`src/rtl/arb_pkg.sv`:
```
// Shared types and helpers for the ring token arbiter.
package arb_pkg;

    typedef enum logic {
        IDLE  = 1'b0,
        GRANT = 1'b1
    } state_t;

    // Widest ring the rotate helper supports.
    localparam int RING_MAX = 64;

    // Rotate the low n bits of a one-hot vector left by one, wrapping bit n-1 to bit 0.
    function automatic logic [RING_MAX-1:0] rot_left1(input logic [RING_MAX-1:0] v, input int n);
        logic [RING_MAX-1:0] r;
        r = '0;
        for (int i = 0; i < RING_MAX; i++) begin
            if (i < n) begin
                r[i] = v[(i + n - 1) % n];
            end
        end
        return r;
    endfunction

endpackage

```
`src/rtl/rr_pick.sv`:
```
// Round-robin pick: first set request at or after the one-hot token, wrapping.
// Double-width trick: the upper copy of req covers the wrapped part of the scan.
module rr_pick
    import arb_pkg::*;
#(
    parameter int N   = 4,
    parameter int IDW = $clog2(N)
) (
    input  logic [N-1:0]   req,
    input  logic [N-1:0]   ptr,
    output logic [N-1:0]   win,
    output logic [IDW-1:0] win_id,
    output logic           any
);

    logic [2*N-1:0] dbl;

    // Lower copy keeps only requests at or above the token position.
    assign dbl = {req, req & ~(ptr - N'(1))};
    assign any = |req;

    // Lowest set bit of the double-width vector wins; fold its index back into the ring.
    always_comb begin
        win    = '0;
        win_id = '0;
        for (int i = 2*N-1; i >= 0; i--) begin
            if (dbl[i]) begin
                win_id = IDW'(i % N);
            end
        end
        if (any) begin
            win[win_id] = 1'b1;
        end
    end

endmodule

```
`src/rtl/ring_token_arbiter.sv`:
```
// Round-robin arbiter with a rotating one-hot token and a bounded hold time.
//
//   state | meaning
//   ------+-----------------------------------------------------------
//   IDLE  | no owner; pick next requester from the token on req != 0
//   GRANT | owner holds the resource until release, req drop or limit
//
// The owner's release strobe is the port "rel" ("release" is reserved).
module ring_token_arbiter
    import arb_pkg::*;
#(
    parameter int N        = 4,
    parameter int HOLD_MAX = 16,
    parameter int IDW      = $clog2(N),
    parameter int CW       = $clog2(HOLD_MAX + 1)
) (
    input  logic           clk,
    input  logic           rst,
    input  logic [N-1:0]   req,
    input  logic           rel,
    output logic [N-1:0]   gnt,
    output logic [IDW-1:0] gnt_id,
    output logic           busy,
    output logic           timeout
);

    // Counter needs at least one bit even when the timeout is disabled.
    localparam int CWI = (CW < 1) ? 1 : CW;
    localparam int LIM = (HOLD_MAX == 0) ? 0 : HOLD_MAX - 1;
    localparam logic [CWI-1:0] LIM_C = CWI'(LIM);

    state_t         state, state_n;
    logic [N-1:0]   ptr, ptr_n;
    logic [CWI-1:0] cnt, cnt_n;
    logic [N-1:0]   gnt_n;
    logic [IDW-1:0] gnt_id_n;
    logic           busy_n, timeout_n;

    logic [N-1:0]   win;
    logic [IDW-1:0] win_id;
    logic           any;
    logic           rel_ev, lim_hit;

    rr_pick #(.N(N), .IDW(IDW)) u_pick (
        .req    (req),
        .ptr    (ptr),
        .win    (win),
        .win_id (win_id),
        .any    (any)
    );

    assign rel_ev  = rel | ~req[gnt_id];
    assign lim_hit = (HOLD_MAX != 0) && (cnt == LIM_C);

    // State, token, hold counter and all outputs are registered here.
    always_ff @(posedge clk or posedge rst) begin
        if (rst) begin
            state   <= IDLE;
            ptr     <= N'(1);
            cnt     <= '0;
            gnt     <= '0;
            gnt_id  <= '0;
            busy    <= 1'b0;
            timeout <= 1'b0;
        end else begin
            state   <= state_n;
            ptr     <= ptr_n;
            cnt     <= cnt_n;
            gnt     <= gnt_n;
            gnt_id  <= gnt_id_n;
            busy    <= busy_n;
            timeout <= timeout_n;
        end
    end

    // Next-state and next-output decode; a release wins over a coincident limit.
    always_comb begin
        state_n   = state;
        ptr_n     = ptr;
        cnt_n     = cnt;
        gnt_n     = gnt;
        gnt_id_n  = gnt_id;
        busy_n    = busy;
        timeout_n = 1'b0;
        unique case (state)
            IDLE: begin
                if (any) begin
                    gnt_n    = win;
                    gnt_id_n = win_id;
                    busy_n   = 1'b1;
                    cnt_n    = '0;
                    state_n  = GRANT;
                end
            end
            GRANT: begin
                if (rel_ev || lim_hit) begin
                    gnt_n     = '0;
                    busy_n    = 1'b0;
                    ptr_n     = N'(rot_left1(RING_MAX'(gnt), N));
                    timeout_n = lim_hit & ~rel_ev;
                    state_n   = IDLE;
                end else if (HOLD_MAX != 0) begin
                    cnt_n = cnt + CWI'(1);
                end
            end
            default: state_n = IDLE;
        endcase
    end

endmodule
```
`config.mk`:
```
export PLATFORM = ihp-sg13g2
export DESIGN_NAME = ring_token_arbiter
export DESIGN_NICKNAME = d
export VERILOG_FILES = /design/src/rtl/arb_pkg.sv /design/src/rtl/rr_pick.sv /design/src/rtl/ring_token_arbiter.sv
export SDC_FILE = /design/constraint.sdc
export NUM_CORES = 1
export LEC_CHECK = 0
export BUFFER_PORTS_ARGS = -buffer_cell sg13g2_buf_2
export CORE_AREA = 30 30 93 96
export DETAILED_ROUTE_END_ITERATION = 16
export DIE_AREA = 0 0 123 126
export PLACE_DENSITY = 0.7
export SLEW_MARGIN = 0
export SYNTH_ARGS = -nofsm -noshare
export SYNTH_HDL_FRONTEND = slang
export SYNTH_SLANG_ARGS = --single-unit
```
`constraint.sdc`:
```
create_clock -name clk -period 1.1 [get_ports clk]
set_input_delay 0.11 -clock clk [delete_from_list [all_inputs] [get_ports clk]]
set_output_delay 0.11 -clock clk [all_outputs]
set_load 0.005 [all_outputs]
```
After elaboration in Yosys (flattened, before gate mapping):

Cells that the tools add are included.

* flip-flop bits (word level): 18
* latch bits: 0
* bits in writable memories: 0
* input bits: 7
* output and inout port bits: 8
* bits in read-only memories: 0
* memories kept: 0

* multipliers: 0
* bitwise operators: 7
* add/subtract/negate cells: 2
* shift-type cells: 0
* $lt $le $gt $ge: 3
* reduce and logical (&&, ||, !) cells: 7
* equal/unequal tests: 4
* divide/modulo/power cells: 0
* mux-type cells: 26

Operators by type and width (count)
* 2-bit 2-to-1 mux: 8
* 5-bit 2-to-1 mux: 2
* 5-bit case mux with 2 select lines: 1
* 1-bit 2-to-1 mux: 8
* 4-bit 2-to-1 mux: 2
* 4-bit case mux with 2 select lines: 1
* 2-bit AND reduction: 4
* 2-bit by 3-bit < comparator with 1-bit output (second input constant): 2
* 5-bit by 1-bit adder with 5-bit output (second input constant): 1
* 5-bit by 4-bit == test with 1-bit output (second input constant): 1
* 4-bit bitwise AND: 1
* 2-bit != test (second input constant): 2
* 4-bit inverter: 1
* 1-bit case mux with 2 select lines: 2
* 4-bit OR reduction: 1
* 4-bit by 1-bit subtractor with 4-bit output (second input constant): 1
* 1-bit inverter: 3
* 1-bit binary-select mux with 2-bit select: 1
* 1-bit demux with 2-bit select: 1
* 2-bit by 1-bit greater-or-equal comparator with 1-bit output (second input constant): 1
* 2-bit by 1-bit != test with 1-bit output (second input constant): 1
* 1-bit bitwise AND: 1
* 1-bit logical AND: 1
* 1-bit logical OR: 1
* 1-bit OR: 1

Logic depth before layout (Yosys ltp):

Gate-level depths: netlist of the first run.

* depth after elaboration: 14
* mapped depth: 6

By module:

A second synthesis of the first run with hierarchy kept.

* cells, all modules: 114
* area total of the unflattened synthesis: 1921.3 sq um

By module, submodules not included
* ring_token_arbiter: times used 1, area each 1547.5 sq um, sequential area each 881.8 sq um, cells each 77
* rr_pick: times used 1, area each 373.7 sq um, sequential area each 0.0 sq um, cells each 37

Worst setup path after synthesis of the first run:

No wires, ideal clock.

* path kind: reg-to-reg
* start point: register gnt_id[0]
* end point: register ptr[0]
* required time: 0.977 ns
* arrival: 0.871 ns
* period minus slack after synthesis: 0.995 ns
* setup slack: 0.105 ns
* cell stages (with the launch flop): 5
* buffers on the path: 0
* library setup time: 0.123 ns
* cell sequence: dfrbpq_1 -> mux4_1 -> nand2b_2 -> a21oi_2 -> mux2_2

* word-level cells in the longest chain between the ends: 6

Ends and longest elaborated chain
* start, declared: line ring_token_arbiter.sv:22 `output logic [IDW-1:0] gnt_id,`
* start signal, assigned: line ring_token_arbiter.sv:70 `gnt_id <= gnt_id_n;`
* 1-bit binary-select mux with 2-bit select: line ring_token_arbiter.sv:52 `assign rel_ev = rel | ~req[gnt_id];`
* 1-bit 2-to-1 mux (not written as such): line ring_token_arbiter.sv:52
* 1-bit inverter: line ring_token_arbiter.sv:52
* 1-bit OR: line ring_token_arbiter.sv:52
* 1-bit logical OR: line ring_token_arbiter.sv:96 `if (rel_ev || lim_hit) begin`
* 2-bit AND reduction (no source line)
* end signal, assigned: line ring_token_arbiter.sv:67 `ptr <= ptr_n;`
* end, declared: line ring_token_arbiter.sv:33 `logic [N-1:0] ptr, ptr_n;`

No other way between the ends. The select of a mux whose other input is x is not followed.
A chain may end at the register's enable or synchronous reset.

Worst setup path after layout of the first run:

* start point: register ptr[0]
* end point: register gnt[0]

* word-level cells in the longest chain between the ends: 13
* elaborated cells between the ends (all ways): 14

Ends and longest elaborated chain
* 4-bit by 1-bit subtractor with 4-bit output (*): line rr_pick.sv:19 `assign dbl = {req, req & ~(ptr - N'(1))};`
* 4-bit inverter (*): line rr_pick.sv:19
* 4-bit bitwise AND (*): line rr_pick.sv:19
* 2-bit 2-to-1 mux (3 in a row): line rr_pick.sv:27 `if (dbl[i]) begin`
* 2-bit 2-to-1 mux (*): line rr_pick.sv:27
* 2-bit by 3-bit < comparator with 1-bit output (not written as such) or 2-bit by 1-bit greater-or-equal comparator with 1-bit output (tied branches): line rr_pick.sv:32 `win[win_id] = 1'b1;`
* 1-bit logical AND (not written as such): line rr_pick.sv:32
* 1-bit 2-to-1 mux (not written as such): line rr_pick.sv:32
* 1-bit demux with 2-bit select (*): line rr_pick.sv:32
* 4-bit 2-to-1 mux (*): line ring_token_arbiter.sv:87 `if (any) begin`
* 4-bit case mux with 2 select lines (*): line ring_token_arbiter.sv:85 `unique case (state)`
* end signal, assigned: line ring_token_arbiter.sv:69 `gnt <= gnt_n;`
* end, declared: line ring_token_arbiter.sv:21 `output logic [N-1:0] gnt,`

Every way passes the cells marked *; elsewhere a longest branch is shown, timed or not. The select of a mux whose other input is x is not followed.

==> results.md, run 1 <==
* Max-slew violation count at 0
* Combinational Power Share at 0.344
* GPL Wtd Cong at 0.4761
* P_int at between 1.5 and 2 mW
* Outcome: completed
* Worst setup SP type: register
* DP Area at 0.001907 mm^2
* Worst-path clk slew at ~0.060 ns
* Clock root cell: buf_2
* Antenna violations before repair at 0
* Critical Path End Type: register
* N_taps at 0
* Grt peak-use layer: Metal2
* Max-cap viol count at 0
* Most frequent cells in the layout: buf_2 (22), dfrbpq_1 (16), o21ai_1 (11)
* Ratio of cells with drive above 1 in the final layout at 0.2331
* CTS tree: built
* R2r worst-path depth at 6
* GRT Metal2 Usage at 0.07888
* Ports at 15
* Clk pwr share at 0.101
* Cts bufs inserted at 5
* Syn nets at around 110
* All-layer global routing usage at 0.03112
* Htree depth at 2
* Least-Margin Pin Slew at 0.2626 ns
* Post-route cell area at 0.002003 mm^2
* Post-Synthesis Cells at a little over 100
* Crit Reg-Reg Endpoint: gnt[0]$_DFFE_PP0P_
* Mapped Area at ~0.0017 mm^2
* Antenna Nets Post-Route at 0
* Number of failing hold endpoints at the final stage at 0
* CP Class: register to register
* Antenna diodes at 0
* Per-cell routed wire length at 24.71 um
* Clock sinks at 18
* Die Ht at between 100 and 150 um
* Pleak at roughly 130 nW
* Flop-to-flop setup slack at 0.05 ns
* Max-fanout violation count at 0
* VDD IR max at 10.38 mV
* Syn Area/Cell at ~17 um^2
* Fill count at roughly 240
* Worst setup margin at roughly 0.047 ns
* Via/cell ratio at about 6.3
* Setup-failing EPs final at 0
* Commonest non-fill, non-tap cell in the layout: buf_2
* Rows at 17
* Pre-antenna DRT Iters at 4
* Non-Filler Instances at ~130
* Critical Path RT at 1.17 ns
* CTS Buffer Depth at 2
* Global Route Metal3 Usage at 0.04930
* Largest net degree at the start of global routing at 9
* Die X at 123 um
* Area of the core at 0.004010 mm^2
* Critical Path Fanout Max at 6
* Via count of the first global-routing pass at approximately 840
* Psw at 660.4 uW
* Hpwl dp at around 2500 um
* Pwr/cell area at roughly 1200 mW/mm^2
* Worst Clk Skew at between 0.008 and 0.009 ns
* DRT Wirelength at between 3000 and 4000 um
* Synth warn at 1
* Count of cell types in the netlist at 26
* Arr. time, crit path at roughly 1.1 ns
* Sequential area share after synthesis at 0.5121
* Max Clock Freq at 0.9495 GHz
* Post-CTS Hold Fix Bufs at 0
* #FFs+latches synth at 18
* HP Class: primary input to asynchronous set/reset pin
* Drt drc at 0
* Setup Slack @ Placement at -0.01576 ns
* Sw Ratio at 0.2779
* Die area at 0.01550 mm^2
* GRT Metal4 Usage at 0
* Fin crit period at about 1.1 ns
* RSZ-0062 raised after global routing: true
* Relative slew slack at 0.8953
* Layout area overhead at 16.33%
* Final period util at 0.9574
* First-pass GRT wire length at ~5300 um
* Flop pwr share at 0.555
* Inst Count DP at approximately 120
* Initial DRC count at 81
* Port Buffer Count at 14
* Vias at between 800 and 900
* Worst skew pair latency at about 0.19 ns
* Initial core utilization at 0.4294
* Fin nets at 140
* GRT overflow at 0
* FF-to-FF Start: ptr[0]$_DFFE_PP1P_
## through the flow
stage	total power [mW]	hold slack [ns]	utilization	setup TNS [ns]
final	2.376	0.1723	0.4995	0
after global routing	2.524	0.1551	0.4995	-0.06231
after CTS	2.340	0.1678	0.4905	0
after detailed placement	2.099	0.3000	0.4756	-0.01576
after global placement	2.080	0.2854	0.4756	0
after floorplan	1.829	0.2651	-	0
## cells by family after synthesis
group                  share of synthesized area
and+or+nand+nor                           0.2719
buffers and inverters                    0.03477
DFF                                       0.5121
muxes                                    0.08746
AOI/OAI and AO/OA                        0.09376
## cell usage after synthesis
master	count	share of area
o21ai_1	11	0.058
a21oi_2	1	0.0084
buf_1	1	0.0042
and4_1	2	0.017
and3_1	3	0.022
nor2b_2	1	0.0074
nand2b_1	5	0.026
inv_1	8	0.025
nor2b_1	2	0.011
nor4_1	1	0.0063
and2_1	2	0.011
or2_1	4	0.021
dfrbpq_1	18	0.51
buf_2	1	0.0053
or3_1	1	0.0074
mux2_1	4	0.042
nor3_1	5	0.026
nand2_1	4	0.017
a21oi_1	4	0.021
mux2_2	2	0.023
nand3_1	9	0.047
mux4_1	1	0.022
nand4_1	3	0.019
nor2_1	6	0.025
a22oi_1	1	0.0063
nand2b_2	1	0.0084
## layer usage
metal,vias up,routed length (um)
Metal4,0,107
Metal2,371,1821
Metal1,437,-
Metal3,25,1357
Metal5,-,0
## timing repair
item | CTS | global route
pin swaps | 0 | 7
gates resized for setup | 1 | 3
setup endpoints to repair | 2 | 11
setup buffers | 0 | 3
## cell type report
cell class | count | area [um^2] | share of cell area
Clock inverter | 2 | 10.89 | 0.005435
Inverter | 8 | 43.55 | 0.02174
Clock buffer | 5 | 45.36 | 0.02264
Sequential cell | 18 | 885.4 | 0.4420
Multi-Input combinational cell | 73 | 783.8 | 0.3913
Timing Repair Buffer | 27 | 234.1 | 0.1168
## worst max-delay path, cell delays in order, from the launching register on
cell and delay [ns]:
dfrbpq_1 0.19, buf_2 0.10, nand2b_1 0.08, o21ai_1 0.15
and4_1 0.19, o21ai_1 0.09, o21ai_1 0.11
## flip-flops by register name, summed over array words and instances (netlist names)
register and flops:
cnt 5, gnt 4, ptr 4, gnt_id 2, busy 1, state 1
timeout 1
## worst max-delay path by stage
stage                                from                  to  depth (start not counted)
global placement    gnt_id[0]$_DFFE_PP0P_  cnt[1]$_DFFE_PP0P_                          6
detailed placement  gnt_id[0]$_DFFE_PP0P_  cnt[1]$_DFFE_PP0P_                          6
CTS                 gnt_id[0]$_DFFE_PP0P_  gnt[2]$_DFFE_PP0P_                          6
global route           ptr[0]$_DFFE_PP1P_  gnt[2]$_DFFE_PP0P_                          6
finish                 ptr[0]$_DFFE_PP1P_  gnt[0]$_DFFE_PP0P_                          6
floorplan           gnt_id[0]$_DFFE_PP0P_  ptr[0]$_DFFE_PP1P_                          4
## power groups by stage
stage | sequential [mW] | clock [mW] | combinational, mW
2_1_floorplan | 1.29 | 0 | 0.536
3_3_place_gp | 1.32 | 0 | 0.760
3_5_place_dp | 1.32 | 0 | 0.774
4_1_cts | 1.31 | 0.247 | 0.779
5_1_grt | 1.34 | 0.276 | 0.909
6_report | 1.32 | 0.239 | 0.818
(Power assumes the default switching activity.)
==> run 2: changes to the inputs <==
==> constraint.sdc (replaced) <==
create_clock -name clk -period 1.1 [get_ports clk]
set_input_delay 0.165 -clock clk [delete_from_list [all_inputs] [get_ports clk]]
set_output_delay 0.165 -clock clk [all_outputs]
set_load 0.005 [all_outputs]
==> run 2 against run 1 <==
  * Combinational power increased by 8.9%
  * Final cell count increased by 2.3%
  * Core utilization increased by 1.4 points
  * Critical path type unchanged
==> results.md, run 2 (synthesized netlist as in run 1, its figures left out) <==
* Pre-antenna DRT Iters at 4
* Worst-path clk slew at approximately 0.060 ns
* DRT Wirelength at between 3000 and 4000 um
* Max-fanout violation count at 0
* Rows at 17
* Via/cell ratio at approximately 6.5
* Setup-failing EPs final at 0
* Commonest non-fill, non-tap cell in the layout: buf_2
* Pwr/cell area at 1191 mW/mm^2
* Outcome: completed
* Least-Margin Pin Slew at between 0.15 and 0.2 ns
* Largest register FFs at 5
* R2r worst-path depth at 5
* All-layer global routing usage at 0.03209
* Worst skew pair latency at ~0.20 ns
* Max Clock Freq at roughly 0.94 GHz
* Port Buffer Count at 14
* Most frequent cells in the layout: buf_2 (23), dfrbpq_1 (15), o21ai_1 (11)
* Clock root cell: buf_2
* Initial core utilization at 0.4294
* CP Class: register to register
* GPL Wtd Cong at 0.4786
* First-pass GRT wire length at roughly 5500 um
* Drt drc at 0
* Relative slew slack at 0.9239
* HP Class: primary input to asynchronous set/reset pin
* Worst Clk Skew at 0.01063 ns
* N_taps at 0
* Htree depth at 2
* GRT overflow at 0
* Fin nets at between 100 and 150
* Die area at approximately 0.015 mm^2
* CTS Buffer Depth at 2
* Ports at 15
* Pleak at 130.0 nW
* Fill count at 240
* Ratio of cells with drive above 1 in the final layout at 0.2574
* Max-slew violation count at 0
* End-of-flow core utilization at 0.5140
* Final period util at 0.9699
* Cts bufs inserted at 5
* Antenna violations before repair at 0
* Antenna Nets Post-Route at 0
* Hpwl dp at 2727 um
* Clock sinks at 18
* Area of the core at approximately 0.004 mm^2
* Arr. time, crit path at roughly 1.1 ns
* RSZ-0062 raised after global routing: true
* Inst Count DP at 125
* Die Ht at about 130 um
* VDD IR max at around 15 mV
* Non-Filler Instances at roughly 140
* Max-cap viol count at 0
* Critical Path End Type: register
* Largest Register: cnt
* Antenna diodes at 0
* Fin crit period at approximately 1.1 ns
* Die X at roughly 120 um
* Vias at 878
* Initial DRC count at 82
* Number of failing hold endpoints at the final stage at 0
* Layout area overhead at 19.71%
* Per-cell routed wire length at around 26 um
* Worst setup SP type: register
* Largest net degree at the start of global routing at 9
* CTS tree: built
* Via count of the first global-routing pass at ~860
* Critical Path RT at between 1 and 1.5 ns
* Setup TNS Final at 0 ns
* Biggest registers after layout: cnt x5, gnt x4, ptr x4
* Critical Path Fanout Max at 3
-- run 2: path summary, 6_finish.rpt --
check | from | to | slack, ns
worst max-delay path | ptr[0]$_DFFE_PP1P_ | gnt[1]$_DFFE_PP0P_ | 0.03
worst min-delay path | rst | ptr[3]$_DFFE_PP0P_ | 0.28
worst max register to register | ptr[0]$_DFFE_PP1P_ | gnt[1]$_DFFE_PP0P_ | 0.03
worst min register to register | cnt[1]$_DFFE_PP0P_ | cnt[1]$_DFFE_PP0P_ | 0.31
max in group asynchronous | rst | cnt[0]$_DFFE_PP0P_ | 0.55
min in group clk | rel | timeout$_DFF_PP0_ | 0.28
-- run 2: timing repair --
item                       4_1_cts  5_1_grt
pin swaps                        0       11
setup endpoints to repair        1       10
hold buffers                     0        0
resized for setup                1        6
setup buffers                    0        4
-- run 2: metal layers --
| metal | vias up | wire length [um] | GRT usage |
|---|---|---|---|
| Metal1 | 440 | - | - |
| Metal2 | 404 | 1934 | 0.08336 |
| Metal3 | 34 | 1425 | 0.04863 |
| Metal4 | 0 | 162 | 0.0008963 |
| Metal5 | - | 0 | 0 |
-- run 2: critical path, stage by stage (launching register included) --
cell      delay [ns]
dfrbpq_2        0.21
nor2b_2         0.12
nand4_1         0.16
nand4_1         0.11
nand4_1         0.17
o21ai_1         0.15
-- run 2: final cells by class --
cell class | instances | area, um^2 | area share
inverters | 8 | 43.55 | 0.02113
clock buffers | 5 | 45.36 | 0.02201
clock inverters | 2 | 10.89 | 0.005282
repair buffers | 30 | 283.0 | 0.1373
multi-input cells | 73 | 791.1 | 0.3838
flip-flops and latches | 18 | 887.2 | 0.4305
-- run 2: power by group --
part	total [mW]	switching [mW]	internal (mW)
combinational	0.891	0.414	0.477
clock	0.243	0.147	0.0958
sequential	1.32	0.124	1.20
total	2.45	0.686	1.77
-- run 2: through the flow --
| stage | area, um^2 | hold slack, ns | power [mW] | setup WS (ns) |
|---|---|---|---|---|
| 2_1_floorplan | 1722 | 0.2702 | 1.829 | 0.1054 |
| 3_3_place_gp | 1943 | 0.2846 | 2.138 | 0.03014 |
| 3_5_place_dp | 1943 | 0.2957 | 2.149 | -0.03760 |
| 4_1_cts | 2003 | 0.2812 | 2.396 | 0.02074 |
| 5_1_grt | 2061 | 0.2761 | 2.602 | -0.07569 |
| 6_report | 2061 | 0.2767 | 2.455 | 0.03315 |
